$ cat src/rtl/fetch_unit.sv
// fetch_unit: instruction fetch stage with a 5-bit PC, one-deep instruction
// register and a valid/ready handshake towards the decoder.
//
// FSM: IDLE -> FETCH -> ISSUE. FETCH latches rom_data into instr. ISSUE holds
// instr stable until it is accepted or flushed by a jump.
//
// Ports:
//   clk, rst_n       clock; asynchronous active-low reset, deassertion
//                    synchronised inside the block
//   run              fetch enable (level)
//   rom_addr/rom_data  program memory read port; rom_addr is the PC register
//   instr, instr_pc  issued instruction and the address it came from
//   instr_valid/instr_ready  handshake towards downstream
//   jump, jump_addr  one-cycle PC redirect; jump_addr=0 is redirected to 1
//
// Build option: define FETCH_NOP_SKIP_EN to drop NOP words (opcode field ==
// NOP_OPCODE) in FETCH instead of issuing them.
module fetch_unit #(
    parameter int INSTR_W    = 8,
    parameter int OP_W       = 4,
    parameter int NOP_OPCODE = 0
) (
    input  logic               clk,
    input  logic               rst_n,
    input  logic               run,
    output logic [4:0]         rom_addr,
    input  logic [INSTR_W-1:0] rom_data,
    output logic [INSTR_W-1:0] instr,
    output logic [4:0]         instr_pc,
    output logic               instr_valid,
    input  logic               instr_ready,
    input  logic               jump,
    input  logic [4:0]         jump_addr
);

    typedef enum logic [1:0] {IDLE, FETCH, ISSUE} state_t;

    state_t     state, state_nx;
    logic [4:0] pc, pc_nx;
    logic       load;
    logic [1:0] rst_sync;

    // Address 0 is reserved: the PC wraps 31 -> 1 and a jump to 0 lands on 1.
    function automatic logic [4:0] pc_inc(input logic [4:0] p);
        return (p == 5'd31) ? 5'd1 : p + 5'd1;
    endfunction

    logic [4:0] jump_tgt;
    assign jump_tgt = (jump_addr == 5'd0) ? 5'd1 : jump_addr;

`ifdef FETCH_NOP_SKIP_EN
    logic is_nop;
    assign is_nop = (rom_data[INSTR_W-1 -: OP_W] == OP_W'(NOP_OPCODE));
`endif

    // Reset assertion is immediate; release reaches the FSM two edges later,
    // so the first state change happens on the third edge after release.
    always_ff @(posedge clk or negedge rst_n) begin
        if (!rst_n) rst_sync <= 2'b00;
        else        rst_sync <= {rst_sync[0], 1'b1};
    end

    always_comb begin
        state_nx = state;
        pc_nx    = pc;
        load     = 1'b0;
        case (state)
            IDLE:  if (run) state_nx = FETCH;
            FETCH: begin
                // A jump discards this fetch; the redirected PC is fetched next.
                if (!jump) begin
`ifdef FETCH_NOP_SKIP_EN
                    if (is_nop) begin
                        pc_nx = pc_inc(pc);
                    end else begin
                        load     = 1'b1;
                        pc_nx    = pc_inc(pc);
                        state_nx = ISSUE;
                    end
`else
                    load     = 1'b1;
                    pc_nx    = pc_inc(pc);
                    state_nx = ISSUE;
`endif
                end
            end
            ISSUE: begin
                // Jump flushes the pending word; a same-cycle handshake still
                // counts as accepted downstream.
                if (jump || instr_ready) state_nx = run ? FETCH : IDLE;
            end
            default: state_nx = IDLE;
        endcase
        if (jump) pc_nx = jump_tgt;
    end

    always_ff @(posedge clk or negedge rst_n) begin
        if (!rst_n) begin
            state    <= IDLE;
            pc       <= 5'd1;
            instr    <= '0;
            instr_pc <= 5'd0;
        end else if (!rst_sync[1]) begin
            state    <= IDLE;
            pc       <= 5'd1;
            instr    <= '0;
            instr_pc <= 5'd0;
        end else begin
            state <= state_nx;
            pc    <= pc_nx;
            if (load) begin
                instr    <= rom_data;
                instr_pc <= pc;
            end
        end
    end

    assign rom_addr    = pc;
    assign instr_valid = (state == ISSUE);

endmodule

$ cat config.mk
export PLATFORM = ihp-sg13g2
export DESIGN_NAME = fetch_unit
export DESIGN_NICKNAME = d
export VERILOG_FILES = /design/src/rtl/fetch_unit.sv
export SDC_FILE = /design/constraint.sdc
export NUM_CORES = 1
export LEC_CHECK = 0
export BUFFER_PORTS_ARGS = -buffer_cell sg13g2_buf_2
export CAP_MARGIN = 25
export CORE_UTILIZATION = 41
export CTS_CLUSTER_SIZE = 4
export DETAILED_ROUTE_END_ITERATION = 10
export PLACE_DENSITY = 0.7
export REMOVE_ABC_BUFFERS = 1
export SLEW_MARGIN = 20
export SYNTH_ARGS = -nofsm -noshare
export SYNTH_HDL_FRONTEND = slang
export SYNTH_SLANG_ARGS = --single-unit
$ cat constraint.sdc
create_clock -name clk -period 0.8 [get_ports clk]
set_input_delay 0.12 -clock clk [delete_from_list [all_inputs] [get_ports clk]]
set_output_delay 0.12 -clock clk [all_outputs]
set_load 0.02 [all_outputs]
==> flow_summary.ini, run 1 <==
[route]
metal3_length_mm = 1.75
metal2_length_mm = 1.76
drc = 0
vias = 880
dr.pass1.iters = 4
totalWireLength_mm = 3.56
drtIter0Drc = 51
wl_metal4_um = 49
drt-wirelength-per-cell_um = 21.5
viasPerCell = 5.33
ant_nets = 0

[setup_path]
worst_r2r_endpoint = instr[7]
critPathMaxFanout = 8
cp-start-kind = flop
ff2ff_path_depth = 4
reg2reg_slack_ns = -0.03
endpoint_kind = flop
critPathArrivalTime_ns = 0.90
rr_startpoint = state[1]
required_ns = 0.86
worst-setup-path-type = reg2reg

[hold_path]
hp-start = rom_data[0]
hold_class = in2reg
worst_hold_path.num_cells = 3
holdPathEnd = instr[0]

[global_route]
antenna_found_initial = 0
grt_pass1_vias = 912
grt_max_degree = 9
grt_overflow = 0
grtUsageTotal_pct = 5.23
grt_pass1_wl_mm = 5.84

[yosys]
synthesis.instances = 106
yosysUniqueCellTypes = 20
synth-seq-cells = 22
syn-cell-area_mm2 = 0.00185
ys_seq_area_share_pct = 58.4
netlist.area_leader.share_pct = 58.4
synth_area_leaders = dfrbpq_1, o21ai_1, nand2_1
yosysWarnings = 1
yosys.area.top_type = dfrbpq_1
avgSynthCellArea_um2 = 17.4

[clock_tree]
clkTransAtPathRegs_ns = 0.06
clockBufferDepth = 2
cts_max_level = 2
clock_latency_ns = 0.20
root_buffer = buf_2
numClockSinks = 22
cts_buffers = 5
cts_tree = done
holdBufCountCts = 0

[timing]
fin_ws_ns = -0.0342
clock_skew_ns = 0.00813
hold_viol = 0
slew_headroom_pct = 94.6
rsz0062_at_grt = yes
tightest_slew_ns = 0.137
final_max_slew_viol_count = 0
fin_crit_ns = 0.834
post-route-period-util_pct = 104
setup_viol = 7
fmax_mhz = 1200
fanout_violations = 0

[power_and_ir_drop]
p_total_mw = 2.19
power_density_mw_per_mm2 = 907
peakVddDrop_mv = 6.19
leakagePower_nw = 128

[cells_and_area]
layout.nets = 183
postLayoutCoreUtil_pct = 56.3
fin_area_mm2 = 0.00241
multi_input_area_um2 = 626
n_antenna_cell = 0
final_common_cell = buf_2
fill_cells = 254
drive_above_1_share_pct = 38.2
seq_area_mm2 = 0.00108
synthToLayoutAreaGrowth_pct = 30.6
final-instance-count-excl-fill = 165
final_cell_mix = buf_2, o21ai_1, dfrbpq_1

[place]
dp_slack_ns = -0.0351
port_buffers = 36
gp_congestion = 0.547
placed_area_mm2 = 0.00223
place_inst = 154
dp_hpwl_mm = 2.85

[die]
tap_cells = 0
start_util_pct = 43.1
fp.dieH_um = 102
die-width_um = 102
ios = 37
num_rows = 17
dieArea_mm2 = 0.0104
fp.coreArea_mm2 = 0.00429

[run_status]
status = finished, violations left
violations = setup timing

[job]
cap_violations = 0
==> logic make-up (layout without fill, tap and decap cells) <==
logic type      count (synthesis)  in the layout  share of synthesized area [%]
simple gates                   32             32                           15.0
compound gates                 28             28                           14.1
flops                          22             22                           58.4
buf+inv                        19             78                           8.94
xor+xnor                        4              4                           3.14
other cells                     1              1                          0.393
==> layout make-up <==
class / count / share of cell area, %
flip-flops and latches: 22 / 44.8
inverters: 15 / 3.38
multi-input cells: 64 / 25.9
repair buffers: 56 / 23.2
clock buffers: 5 / 1.88
tie cells: 1 / 0.301
clock inverters: 2 / 0.451
==> per-stage QoR <==
| step | hold slack, ns | TNS (ns) |
|---|---|---|
| floorplan | 0.184 | 0 |
| global placement | 0.186 | 0 |
| detailed placement | 0.188 | -0.118 |
| CTS | 0.0844 | -0.104 |
| global route | 0.0662 | -0.836 |
| finish | 0.0900 | -0.0693 |
==> report_power, final <==
part	internal [mW]	switching, mW
sequential	1.54	0.0193
combinational	0.126	0.137
clock	0.133	0.237
==> per-layer routing <==
metal	GRT usage, %	up-vias	part of all wire [%]
Metal2	13.3	395	49
Metal5	0	-	0
Metal1	-	474	-
Metal4	0	0	1.4
Metal3	8.32	11	49
==> sequential cells by signal, summed over array words and instances (netlist names) <==
register	flops
instr	8
instr_pc	5
rom_addr	5
rst_sync	2
state	2
==> Yosys cell counts <==
master / number
a21oi_2: 1
buf_16: 1
a22oi_1: 1
xnor2_1: 4
nor2_1: 4
or4_1: 1
a21oi_1: 5
nand2b_1: 2
nor3_1: 4
inv_1: 15
or2_1: 1
dfrbpq_1: 22
buf_4: 2
buf_2: 1
nand2_1: 14
or3_1: 1
nand2b_2: 2
nor2b_1: 3
o21ai_1: 21
tiehi: 1
==> how the worst max path moves through the flow <==
stage | startpoint | end | slack [ns] | depth (start not counted)
floorplan | rom_addr[1] | rom_addr[4] | 0.008 | 4
global placement | state[1] | instr[3] | 0.003 | 4
detailed placement | state[1] | instr[7] | -0.04 | 4
CTS | state[1] | instr[7] | -0.03 | 4
global route | state[0] | instr_valid | -0.08 | 3
finish | state[1] | instr[7] | -0.03 | 4
==> critical path, cell delays in order (launching register included) <==
cell	delay, ns
dfrbpq_2	0.21
nand2b_2	0.12
or2_2	0.17
buf_8	0.10
o21ai_1	0.10
==> what timing repair did <==
action | 4_1_cts | 5_1_grt
setup endpoints to repair | 13 | 21
pin swaps | 2 | 4
cloned | 0 | 0
gates resized for setup | 6 | 12
setup buffers | 2 | 2
Note: power is estimated with default switching activity, not from simulation.
==> run 2: changes to the inputs <==
--- a/config.mk
+++ b/config.mk
@@ -10,7 +10,8 @@
 export CORE_UTILIZATION = 41
 export CTS_CLUSTER_SIZE = 4
 export DETAILED_ROUTE_END_ITERATION = 10
-export PLACE_DENSITY = 0.7
+export GPL_TIMING_DRIVEN = 0
+export PLACE_DENSITY = 0.78
 export REMOVE_ABC_BUFFERS = 1
 export SLEW_MARGIN = 20
 export SYNTH_ARGS = -nofsm -noshare
==> run 2 against run 1 <==
  * Critical path type unchanged
  * Combinational power hardly changed
  * Wire length increased by 15%
  * Count of clock-buffer cells in the layout is the same
  * Largest power group unchanged
  * Clock power is 1% higher
  * Fmax rose by 2.7%
  * Hold slack better by 0.0017 ns
  * The flow still finishes with violations (setup timing)
==> flow_summary.ini, run 2 (synthesized netlist as in run 1, its figures left out) <==
[run_status]
status = finished, violations left
violations = setup timing

[hold_path]
worst_hold_path.num_cells = 3
holdPathEnd = instr[2]
hold_class = in2reg
hp-start = rom_data[2]

[timing]
tightest_slew_ns = 0.242
fin_crit_ns = 0.812
fanout_violations = 0
fin_ws_ns = -0.0120
setup_viol = 6
post-route-period-util_pct = 101
fmax_mhz = 1230
tns_ns = -0.0500
clock_skew_ns = 0.00401
final_max_slew_viol_count = 0
holdWs_ns = 0.0917
slew_headroom_pct = 90.3
rsz0062_at_grt = yes
hold_viol = 0

[cells_and_area]
drive_above_1_share_pct = 38.4
top_register = instr
final-instance-count-excl-fill = 172
largest_reg_flops = 8
postLayoutCoreUtil_pct = 57.0
fin_area_mm2 = 0.00244
final_cell_mix = buf_2, o21ai_1, buf_1
final_common_cell = buf_2
synthToLayoutAreaGrowth_pct = 32.2
layout.nets = 190
n_antenna_cell = 0
fill_cells = 250

[clock_tree]
cts_buffers = 5
numClockSinks = 22
root_buffer = buf_2
cts_max_level = 2
cts_tree = done
clkTransAtPathRegs_ns = 0.07
clock_latency_ns = 0.20
clockBufferDepth = 2

[die]
ios = 37
num_rows = 17
fp.coreArea_mm2 = 0.00429
tap_cells = 0
dieArea_mm2 = 0.0104
start_util_pct = 43.1
die-width_um = 102
fp.dieH_um = 102

[route]
drc = 0
dr.pass1.iters = 4
drtIter0Drc = 38
viasPerCell = 5.44
vias = 935
metal3_length_mm = 1.65
metal2_length_mm = 2.38
ant_nets = 0
totalWireLength_mm = 4.08
drt-wirelength-per-cell_um = 23.7
wl_metal4_um = 54
routed.top_layer = Metal4

[power_and_ir_drop]
peakVddDrop_mv = 6.97
p_total_mw = 2.21
power_density_mw_per_mm2 = 903
leakagePower_nw = 127

[setup_path]
ff2ff_path_depth = 6
critPathMaxFanout = 5
crit_chain = buf_1 -> nor2b_2 -> a21oi_2 -> buf_2 -> nand2_1 -> o21ai_1
worst_r2r_endpoint = instr_pc[0]
max_stage_delay_ns = 0.21
critPathArrivalTime_ns = 0.88
required_ns = 0.87
cp_slowest_cell = dfrbpq_2
worst-setup-path-type = reg2reg
rr_startpoint = state[1]
cp-start-kind = flop
reg2reg_slack_ns = -0.01
endpoint_kind = flop

[place]
gp_congestion = 0.508
dp_hpwl_mm = 2.86
placed_area_mm2 = 0.00216
place_inst = 147
port_buffers = 36
dp_slack_ns = -0.169

[global_route]
antenna_found_initial = 0
grt_overflow = 0
grt_max_degree = 9
grt_pass1_vias = 946
grtUsageTotal_pct = 5.56
grt_pass1_wl_mm = 6.19

[job]
cap_violations = 0
-- run 2: repair_timing --
item                       CTS  global route
gates resized for setup     14            10
pin swaps                    5             3
setup buffers               10             8
hold buffers                 0             0
setup endpoints to repair   16            19
-- run 2: metal layers --
metal	up-vias	GRT usage, %
Metal1	489	-
Metal2	431	15.9
Metal3	15	7.54
Metal4	0	0
Metal5	-	0
-- run 2: layout make-up --
cell class,instances,area (um^2),share of cell area [%]
flip-flops and latches,22,1090,44.5
multi-input cells,64,639,26.2
repair buffers,63,572,23.4
inverters,15,81.6,3.34
clock buffers,5,45.4,1.86
clock inverters,2,10.9,0.446
tie cells,1,7.26,0.297
-- run 2: worst max path at each step --
stage,cells past startpoint,startpoint,slack (ns),end
finish,6,state[1],-0.01,instr_pc[0]
global route,6,state[1],-0.05,instr_pc[2]
CTS,4,state[1],-0.001,instr[1]
detailed placement,7,jump,-0.17,instr[5]
global placement,3,state[1],-0.09,instr[6]
floorplan,4,rom_addr[1],0.008,rom_addr[4]
-- run 2: worst max-delay path: cells and delay by family (launching register included) --
family	cells	cell delay (ns)
AO/OA/AOI/OAI	2	0.15
AND/OR/NAND/NOR	2	0.11
buffers and inverters	2	0.22
flip-flops	1	0.21
-- run 2: report_power, final --
part / internal (mW) / total [mW] / switching (mW)
clock: 0.133 / 0.374 / 0.241
combinational: 0.121 / 0.266 / 0.145
sequential: 1.54 / 1.57 / 0.0257
total: 1.79 / 2.21 / 0.411
==> run 3: changes to the inputs <==
--- a/config.mk
+++ b/config.mk
@@ -5,6 +5,7 @@
 export SDC_FILE = /design/constraint.sdc
 export NUM_CORES = 1
 export LEC_CHECK = 0
+export ABC_AREA = 1
 export BUFFER_PORTS_ARGS = -buffer_cell sg13g2_buf_2
 export CAP_MARGIN = 25
 export CORE_UTILIZATION = 41
==> run 3 against run 2 <==
  * The run still ends with setup timing unresolved
  * Global-route usage about the same
  * Die area increased by 1.1%
  * Cell count decreased by 0.58%
  * Sequential power increased by 4%
  * Via count increased by 3.9%
  * Combinational power increased by 36%
  * Cell area decreased by 1.5%
  * Critical endpoint is now instr_pc[4]
==> flow_summary.ini, run 3 <==
[setup_path]
critPathArrivalTime_ns = 0.92
worst_r2r_endpoint = instr_pc[4]
endpoint_kind = flop
max_stage_delay_ns = 0.20
worst-setup-path-type = reg2reg
reg2reg_slack_ns = -0.05
crit_chain = nor2b_2 -> buf_1 -> a21oi_2 -> buf_8 -> nand2_1 -> o21ai_1
rr_startpoint = state[0]
crit_family = flip-flops
critPathMaxFanout = 8
required_ns = 0.88
cp_num_buf_inv = 2
cp_slowest_cell = dfrbpq_2
ff2ff_path_depth = 6
cp-start-kind = flop

[route]
drc = 0
drtIter0Drc = 103
dr.pass1.iters = 4
ant_nets = 0
totalWireLength_mm = 3.99
drt-wirelength-per-cell_um = 23.4
vias = 971
viasPerCell = 5.68

[timing]
tns_ns = -0.517
tightest_slew_ns = 0.228
fin_ws_ns = -0.0465
rsz0062_at_grt = yes
fin_crit_ns = 0.846
fanout_violations = 0
clock_skew_ns = 0.00470
setup_viol = 19
post-route-period-util_pct = 106
holdWs_ns = 0.0899
slew_headroom_pct = 90.9
fmax_mhz = 1180
hold_viol = 0
final_max_slew_viol_count = 0

[yosys]
synth_flop_cell = dfrbpq_1
netlist.area_leader.share_pct = 57.4
synth-seq-cells = 22
synth_area_leaders = dfrbpq_1, nand2_1, o21ai_1
syn-cell-area_mm2 = 0.00188
yosysWarnings = 1
synthesis.instances = 116
yosys.area.top_type = dfrbpq_1
ys_top_cells_by_count = nand2_1, dfrbpq_1, inv_1
avgSynthCellArea_um2 = 16.2
ys_seq_area_share_pct = 57.4
yosysUniqueCellTypes = 19
yosysMostFrequentCell = nand2_1

[global_route]
grt_pass1_wl_mm = 6.31
antenna_found_initial = 0
grtUsageTotal_pct = 5.58
grt_max_degree = 9
grt_pass1_vias = 1011
grt_overflow = 0

[run_status]
status = finished, violations left
violations = setup timing

[power_and_ir_drop]
peakVddDrop_mv = 6.44
leakagePower_nw = 130
power_density_mw_per_mm2 = 985
p_total_mw = 2.37

[clock_tree]
clockBufferDepth = 2
numClockSinks = 22
clkTransAtPathRegs_ns = 0.07
cts_buffers = 5
cts_tree = done
clock_latency_ns = 0.20
cts_max_level = 2
root_buffer = buf_2

[die]
dieArea_mm2 = 0.0105
ios = 37
die-width_um = 103
num_rows = 17
tap_cells = 0
fp.coreArea_mm2 = 0.00432
fp.dieH_um = 103
start_util_pct = 43.5

[cells_and_area]
final-instance-count-excl-fill = 171
fin_area_mm2 = 0.00241
synthToLayoutAreaGrowth_pct = 28.1
largest_reg_flops = 8
fill_cells = 260
drive_above_1_share_pct = 38.0
layout.nets = 189
top_register = instr
seq_area_mm2 = 0.00109
final_cell_mix = buf_2, nand2_1, dfrbpq_1
final_common_cell = buf_2
multi_input_area_um2 = 631
n_antenna_cell = 0
postLayoutCoreUtil_pct = 55.7

[place]
dp_slack_ns = -0.140
place_inst = 156
placed_area_mm2 = 0.00219
port_buffers = 36
dp_hpwl_mm = 3.04
gp_congestion = 0.501

[hold_path]
hold_class = in2reg
worst_hold_path.num_cells = 3
hp-start = rom_data[2]
holdPathEnd = instr[2]

[job]
cap_violations = 0
-- run 3: repair_timing --
item,CTS,global route
setup endpoints to repair,20,22
hold buffers,0,0
resized for setup,8,16
pin swaps,3,5
setup buffers,5,3
endpoints found under the hold margin,0,0
-- run 3: tightest hold or removal path, delay by kind of cell --
kind	cells	cell delay, ns
buffers and inverters	2	0.09
AOI/OAI and AO/OA	1	0.05
-- run 3: cells by family after synthesis --
logic type	Yosys count	share of synthesized area, %
compound gates	26	13.1
buf+inv	22	9.57
flops	22	57.4
other cells	1	0.386
simple gates	45	19.5
-- run 3: routing by layer --
| layer | vias up | share of wire (%) | global-route usage, % | wire [um] |
|---|---|---|---|---|
| Metal1 | 500 | - | - | - |
| Metal2 | 442 | 49 | 13.3 | 1970 |
| Metal3 | 29 | 48 | 9.48 | 1930 |
| Metal4 | 0 | 2.6 | 0 | 102 |
| Metal5 | - | 0 | 0 | 0 |
-- run 3: how the worst max path moves through the flow --
stage / cells after the start / slack [ns] / startpoint / end
2_1_floorplan: 3 / -0.15 / state[0] / instr[0]
3_3_place_gp: 3 / -0.37 / state[0] / instr[6]
3_5_place_dp: 4 / -0.14 / state[0] / instr_pc[4]
4_1_cts: 4 / -0.05 / state[0] / instr[5]
5_1_grt: 4 / -0.14 / state[0] / instr[5]
6_report: 6 / -0.05 / state[0] / instr_pc[4]
-- run 3: cell type report --
type	instances	share of cell area (%)
Timing Repair Buffer	51	21.2
Tie cell	1	0.302
Multi-Input combinational cell	71	26.2
Clock inverter	2	0.452
Clock buffer	5	1.89
Inverter	19	4.83
Sequential cell	22	45.1
-- run 3: power breakdown --
group	total [mW]	switching (mW)	internal, mW
combinational	0.363	0.209	0.154
clock	0.372	0.239	0.133
sequential	1.63	0.0426	1.59
total	2.37	0.491	1.88
